## config.mk

```make
export PLATFORM = asap7
export DESIGN_NAME = factorial_accel_slave_flat
export DESIGN_NICKNAME = d
export VERILOG_FILES = /design/src/rtl/factorial_accel_slave_if.sv /design/src/rtl/factorial_accel_slave.sv /design/src/flat_wrapper.sv
export SDC_FILE = /design/constraint.sdc
export NUM_CORES = 1
export LEC_CHECK = 0
export ABC_AREA = 0
export CORE_ASPECT_RATIO = 1.2
export CORE_MARGIN = 1.2
export CORE_UTILIZATION = 35
export CORNER = BC
export DETAILED_ROUTE_END_ITERATION = 10
export DONT_BUFFER_PORTS = 1
export GPL_ROUTABILITY_DRIVEN = 0
export PLACE_DENSITY_LB_ADDON = 0.05
export RECOVER_POWER = 100
export SLEW_MARGIN = 10
export SYNTH_ARGS = -nofsm -noshare
export SYNTH_HDL_FRONTEND = slang
export SYNTH_SLANG_ARGS = --single-unit
```

## constraint.sdc

```tcl
# times in ps, capacitances in fF
create_clock -name clk -period 990 [get_ports clk]
set_input_delay 198 -clock clk [delete_from_list [all_inputs] [get_ports clk]]
set_output_delay 198 -clock clk [all_outputs]
set_load 0.5 [all_outputs]
```

## src/rtl/factorial_accel_slave_if.sv

```systemverilog
// Slave-bus signal bundle for the factorial accelerator.
// The master drives select/write/address/data; the slave returns registered read data.
interface factorial_accel_slave_if;
  logic        S_sel;
  logic        S_wr;
  logic [7:0]  S_address;
  logic [31:0] S_din;
  logic [31:0] S_dout;

  modport master (output S_sel, output S_wr, output S_address, output S_din, input S_dout);
  modport slave  (input S_sel, input S_wr, input S_address, input S_din, output S_dout);
endinterface

```

## src/rtl/factorial_accel_slave.sv

```systemverilog
// Register-mapped factorial accelerator: bus register file plus an iterative
// multiply engine that computes N! one multiply per cycle.
//
// state | meaning
// IDLE  | waiting for OP_START; N_VALUE writable
// EXEC  | multiplying acc by cnt, cnt counting down to 1
// DONE  | result held until OP_CLEAR
module factorial_accel_slave #(
  parameter int N_WIDTH      = 8,
  parameter int RESULT_WIDTH = 64
) (
  input  logic                    clk,
  input  logic                    reset_n,
  factorial_accel_slave_if.slave  bus,
  output logic                    f_interrupt
);

  localparam int RESULT_WORDS = RESULT_WIDTH / 32;
  localparam int PROD_WIDTH   = RESULT_WIDTH + N_WIDTH;

  typedef enum logic [1:0] {
    ST_IDLE = 2'b00,
    ST_EXEC = 2'b01,
    ST_DONE = 2'b10
  } state_t;

  state_t                  state_q, state_d;
  logic [N_WIDTH-1:0]      n_value_q, n_value_d;
  logic                    intr_en_q, intr_en_d;
  logic [RESULT_WIDTH-1:0] acc_q, acc_d;
  logic [N_WIDTH-1:0]      cnt_q, cnt_d;
  logic                    ovf_q, ovf_d;
  logic [31:0]             dout_q, dout_d;

  logic [4:0]              addr;
  logic                    wr_en, rd_en;
  logic                    start_req, clear_req;
  logic [PROD_WIDTH-1:0]   prod;
  logic [31:0]             rdata;
  logic                    unused_bits;

  assign addr      = bus.S_address[4:0];
  assign wr_en     = bus.S_sel & bus.S_wr;
  assign rd_en     = bus.S_sel & ~bus.S_wr;
  assign start_req = wr_en && (addr == 5'h03) && bus.S_din[0];
  assign clear_req = wr_en && (addr == 5'h04) && bus.S_din[0];
  assign unused_bits = ^{bus.S_address[7:5], bus.S_din};

  assign prod = PROD_WIDTH'(acc_q) * PROD_WIDTH'(cnt_q);

  always_ff @(posedge clk) begin
    if (!reset_n) begin
      state_q   <= ST_IDLE;
      n_value_q <= '0;
      intr_en_q <= 1'b0;
      acc_q     <= '0;
      cnt_q     <= '0;
      ovf_q     <= 1'b0;
      dout_q    <= '0;
    end else begin
      state_q   <= state_d;
      n_value_q <= n_value_d;
      intr_en_q <= intr_en_d;
      acc_q     <= acc_d;
      cnt_q     <= cnt_d;
      ovf_q     <= ovf_d;
      dout_q    <= dout_d;
    end
  end

  always_comb begin
    state_d   = state_q;
    n_value_d = n_value_q;
    intr_en_d = intr_en_q;
    acc_d     = acc_q;
    cnt_d     = cnt_q;
    ovf_d     = ovf_q;

    if (wr_en && (addr == 5'h00) && (state_q == ST_IDLE)) n_value_d = bus.S_din[N_WIDTH-1:0];
    if (wr_en && (addr == 5'h01)) intr_en_d = bus.S_din[0];

    case (state_q)
      ST_IDLE: begin
        if (start_req) begin
          acc_d   = RESULT_WIDTH'(1);
          cnt_d   = n_value_q;
          ovf_d   = 1'b0;
          state_d = ST_EXEC;
        end
      end
      ST_EXEC: begin
        if (cnt_q <= N_WIDTH'(1)) begin
          state_d = ST_DONE;
        end else begin
          acc_d = prod[RESULT_WIDTH-1:0];
          cnt_d = cnt_q - N_WIDTH'(1);
          if (|prod[PROD_WIDTH-1:RESULT_WIDTH]) ovf_d = 1'b1;
        end
      end
      default: ;
    endcase

    // Clear wins over whatever the engine would have done this cycle.
    if (clear_req) begin
      state_d = ST_IDLE;
      acc_d   = '0;
      ovf_d   = 1'b0;
    end
  end

  always_comb begin
    rdata = '0;
    case (addr)
      5'h00: rdata[N_WIDTH-1:0] = n_value_q;
      5'h01: rdata[0] = intr_en_q;
      5'h02: rdata[3:0] = {state_q == ST_DONE, ovf_q, state_q};
      default: begin
        if (addr[4:3] == 2'b01) begin
          for (int i = 0; i < RESULT_WORDS; i++) begin
            if (addr[2:0] == 3'(i)) rdata = acc_q[32*i +: 32];
          end
        end
      end
    endcase
    dout_d = rd_en ? rdata : '0;
  end

  assign bus.S_dout  = dout_q;
  assign f_interrupt = (state_q == ST_DONE) & intr_en_q;

endmodule

```

## src/flat_wrapper.sv

```systemverilog
// flat-port wrapper written by rule: the top's interface ports become plain ports
module factorial_accel_slave_flat 
#(
  parameter int N_WIDTH      = 8,
  parameter int RESULT_WIDTH = 64
)
  (clk, reset_n, f_interrupt, bus_S_sel, bus_S_wr, bus_S_address, bus_S_din, bus_S_dout);
  factorial_accel_slave_if bus_i ();
  input  logic clk;
  input  logic reset_n;
  output logic f_interrupt;
  input wire logic [$bits(bus_i.S_sel)-1:0] bus_S_sel;
  input wire logic [$bits(bus_i.S_wr)-1:0] bus_S_wr;
  input wire logic [$bits(bus_i.S_address)-1:0] bus_S_address;
  input wire logic [$bits(bus_i.S_din)-1:0] bus_S_din;
  output wire logic [$bits(bus_i.S_dout)-1:0] bus_S_dout;
  assign bus_i.S_sel = bus_S_sel;
  assign bus_i.S_wr = bus_S_wr;
  assign bus_i.S_address = bus_S_address;
  assign bus_i.S_din = bus_S_din;
  assign bus_S_dout = bus_i.S_dout;
  factorial_accel_slave #(.N_WIDTH(N_WIDTH), .RESULT_WIDTH(RESULT_WIDTH)) u_core (.clk(clk), .reset_n(reset_n), .bus(bus_i), .f_interrupt(f_interrupt));
endmodule
```

==> results.yml <==
global_routing:
  grt_overflow_total: 0
  grt_usage_pct: 9.896
  grt_pass1_vias: 21870
  grt_pass1_wl_um: 12960
  grt_max_degree: 63
critical_path:
  worst_ep_arrival_time_ps: 873
  required_ps: 1048
  path_class: "flip-flop to flip-flop"
  critPathMaxFanout: 44
  cpPeakStageDelay_ps: 195
  critPathLaunchType: "flip-flop"
  cpMostUsedCell: "FAx1"
  end_kind: "flip-flop"
  crit_slowest_cell: "DFFHQNx1"
  path_cells: "BUFx6f, NOR2x1, FAx1, INVx1, FAx1, INVx1, FAx1, INVx1, FAx1, XOR2x2, AND4x1, AND2x2, AND2x2, AOI221x1, AND4x1, NOR2x1, AO21x1, XOR2x2, OR5x1, OA31x2"
synth:
  syn_area_um2: 321.9
  syn_avg_cell_area_um2: 0.1100
  synthTopCellsByCount: "INVx1, NOR2x1, FAx1"
  ys_seq_elements: 116
  netlist_instances: 2926
  synth_area_leaders: "FAx1, NOR2x1, DFFHQNx1, INVx1, XOR2x2"
  ys_warn_count: 1
  async_reset_ff_share_pct: 0
  synth_ff_type: "DFFHQNx1"
  synth_cell_types: 43
  yosys.area.top_type: "FAx1"
  synth.top_cell.area_share_pct: 23.40
  synth_most_common_cell: "INVx1"
  yosysSeqAreaShare_pct: 10.51
  syn-num-nets: 3339
layout:
  areaGrowthSynthToFinish_pct: 1.775
  fin_nets: 3205
  layout-drive-gt1-share_pct: 22.92
  seq_area_um2: 33.91
  multi_input_area_um2: 245.1
  final_area_um2: 327.6
  n_antenna_cell: 0
  fill_cells: 4749
min_path:
  hold_class: "flip-flop to flip-flop"
cts:
  cts_buffers: 17
  clockBufferDepth: 2
  clkLatencyLatePin_ps: 77
  clk_pin_slew_ps: 11
  hold_buffers: 0
  ctsResizeCount: 0
  cts_tree: "done"
  htreeDepth: 4
  root_buffer: "BUFx8"
  post_cts.repair.setup_buffers: 0
  numClockSinks: 116
placed_design:
  port-buffer-count: 0
  place_hpwl_um: 6661
  postPlaceCellArea_um2: 319.8
route:
  ant_nets: 0
  wl_per_cell_um: 2.772
  num_vias: 22000
  drtIter0Drc: 308
  viasPerCell: 7.071
  routed_wl_um: 8625
  drc: 0
  dr.pass1.iters: 4
outcome:
  outcome: "finished with violations"
  violations: "capacitance limit, slew limit"
timing:
  hold_violations: 0
  min_period_ps: 815.7
  tns_ps: 0
  setup_viol: 0
  skew_ps: 21.88
  drv_slew: 84
  tightest_slew_ps: 412.4
  rsz0062_at_grt: "false"
  clock.fmax_ghz: 1.226
  slew_headroom_pct: -28.88
  fin_crit_sh_pct: 82.39
floorplanning:
  pin_count: 77
  core_um2: 908.9
  die-area_um2: 1072
  rows: 122
  die_h_um: 35.62
  fp.dieW_um: 30.08
  initial_utilization_pct: 35.41
power:
  power_density_nw_per_um2: 1480
  p_leak_nw: 227.8
  worst_ir_drop_vdd_v: 0.001710
flow_run:
  maxCapViolations: 2
critical path, delay by kind of cell, from the launching register on:
kind	cells	cell delay, ps
compound gates	3	58
xor+xnor	2	70
fa+ha+maj	4	189
flops	1	195
buf+inv	4	92
simple gates	7	153
final timing paths:
check	endpoint	start	slack, ps	cells after the start
max	u_core.ovf_q	u_core.cnt_q[4]	174	20
min reg2reg	u_core.bus.S_dout[5]	u_core.n_value_q[5]	34	1
min	u_core.bus.S_dout[5]	u_core.n_value_q[5]	34	1
max reg2reg	u_core.ovf_q	u_core.cnt_q[4]	174	20
metrics by stage:
stage               utilization [%]  instances  power, mW  setup WS, ps  hold WS (ps)
finish                        36.04       3111     0.4847         174.3         34.05
global route                  36.04       3111     0.4957         143.7         35.89
CTS                           36.05       3111     0.4882         261.5         39.38
detailed placement            35.18       3079     0.1906         267.6         40.18
global placement              35.18       3079     0.1907         268.4         40.50
floorplan                         -       2926     0.1900         384.1         37.58
state kept, by name, summed over array words and instances (netlist names):
signal             flops
u_core.acc_q          64
u_core.n_value_q       8
u_core.intr_en_q       1
u_core.bus.S_dout     32
u_core.ovf_q           1
u_core.cnt_q           8
u_core.state_q         2
cell usage in the layout, fill, tap and decap left out, types with 51 or more instances in the layout:
| cell type | instances |
|---|---|
| INVx1 | 690 |
| FAx1 | 369 |
| AO21x1 | 51 |
| OA21x2 | 71 |
| NOR2x1 | 572 |
| OAI22x1 | 65 |
| XOR2x2 | 92 |
| DFFHQNx1 | 110 |
| OR2x2 | 84 |
| NAND2x1 | 93 |
| AND2x2 | 108 |
| MAJx2 | 62 |
| XNOR2x2 | 79 |
per-layer routing:
metal | up-vias | global-route usage (%) | routed length (µm) | part of all wire (%)
M3 | 905 | 22.39 | 4721 | 55
M2 | 13220 | 21.87 | 3328 | 39
M7 | - | 0 | 0 | 0
M4 | 97 | 1.659 | 429 | 5.0
M5 | 0 | 1.576 | 146 | 1.7
M1 | 7772 | - | - | -
M6 | 0 | 0 | 0 | 0
area by class of cell:
cell class | instances | share of cell area [%]
Clock buffer | 19 | 1.789
Clock inverter | 13 | 0.6186
Inverter | 690 | 9.213
Multi-Input combinational cell | 1951 | 74.82
Sequential cell | 116 | 10.35
Tap cell | 306 | 2.724
Timing Repair Buffer | 16 | 0.4851
power breakdown:
part | switching [mW] | total, mW | leakage [nW] | internal, mW
Combinational | 0.00584 | 0.00730 | 201 | 0.00125
Clock | 0.116 | 0.300 | 7.04 | 0.183
Sequential | 0.000466 | 0.178 | 19.4 | 0.177
kinds of logic (layout without fill, tap and decap cells):
| group | count (synthesis) | count (layout) | share of synthesized area [%] |
|---|---|---|---|
| xor+xnor | 173 | 173 | 8.629 |
| simple gates | 975 | 975 | 26.94 |
| fa+ha+maj | 431 | 431 | 25.93 |
| flops | 116 | 116 | 10.51 |
| buf+inv | 859 | 738 | 13.34 |
| compound gates | 372 | 372 | 14.66 |
Note: power is estimated with default switching activity, not from simulation.
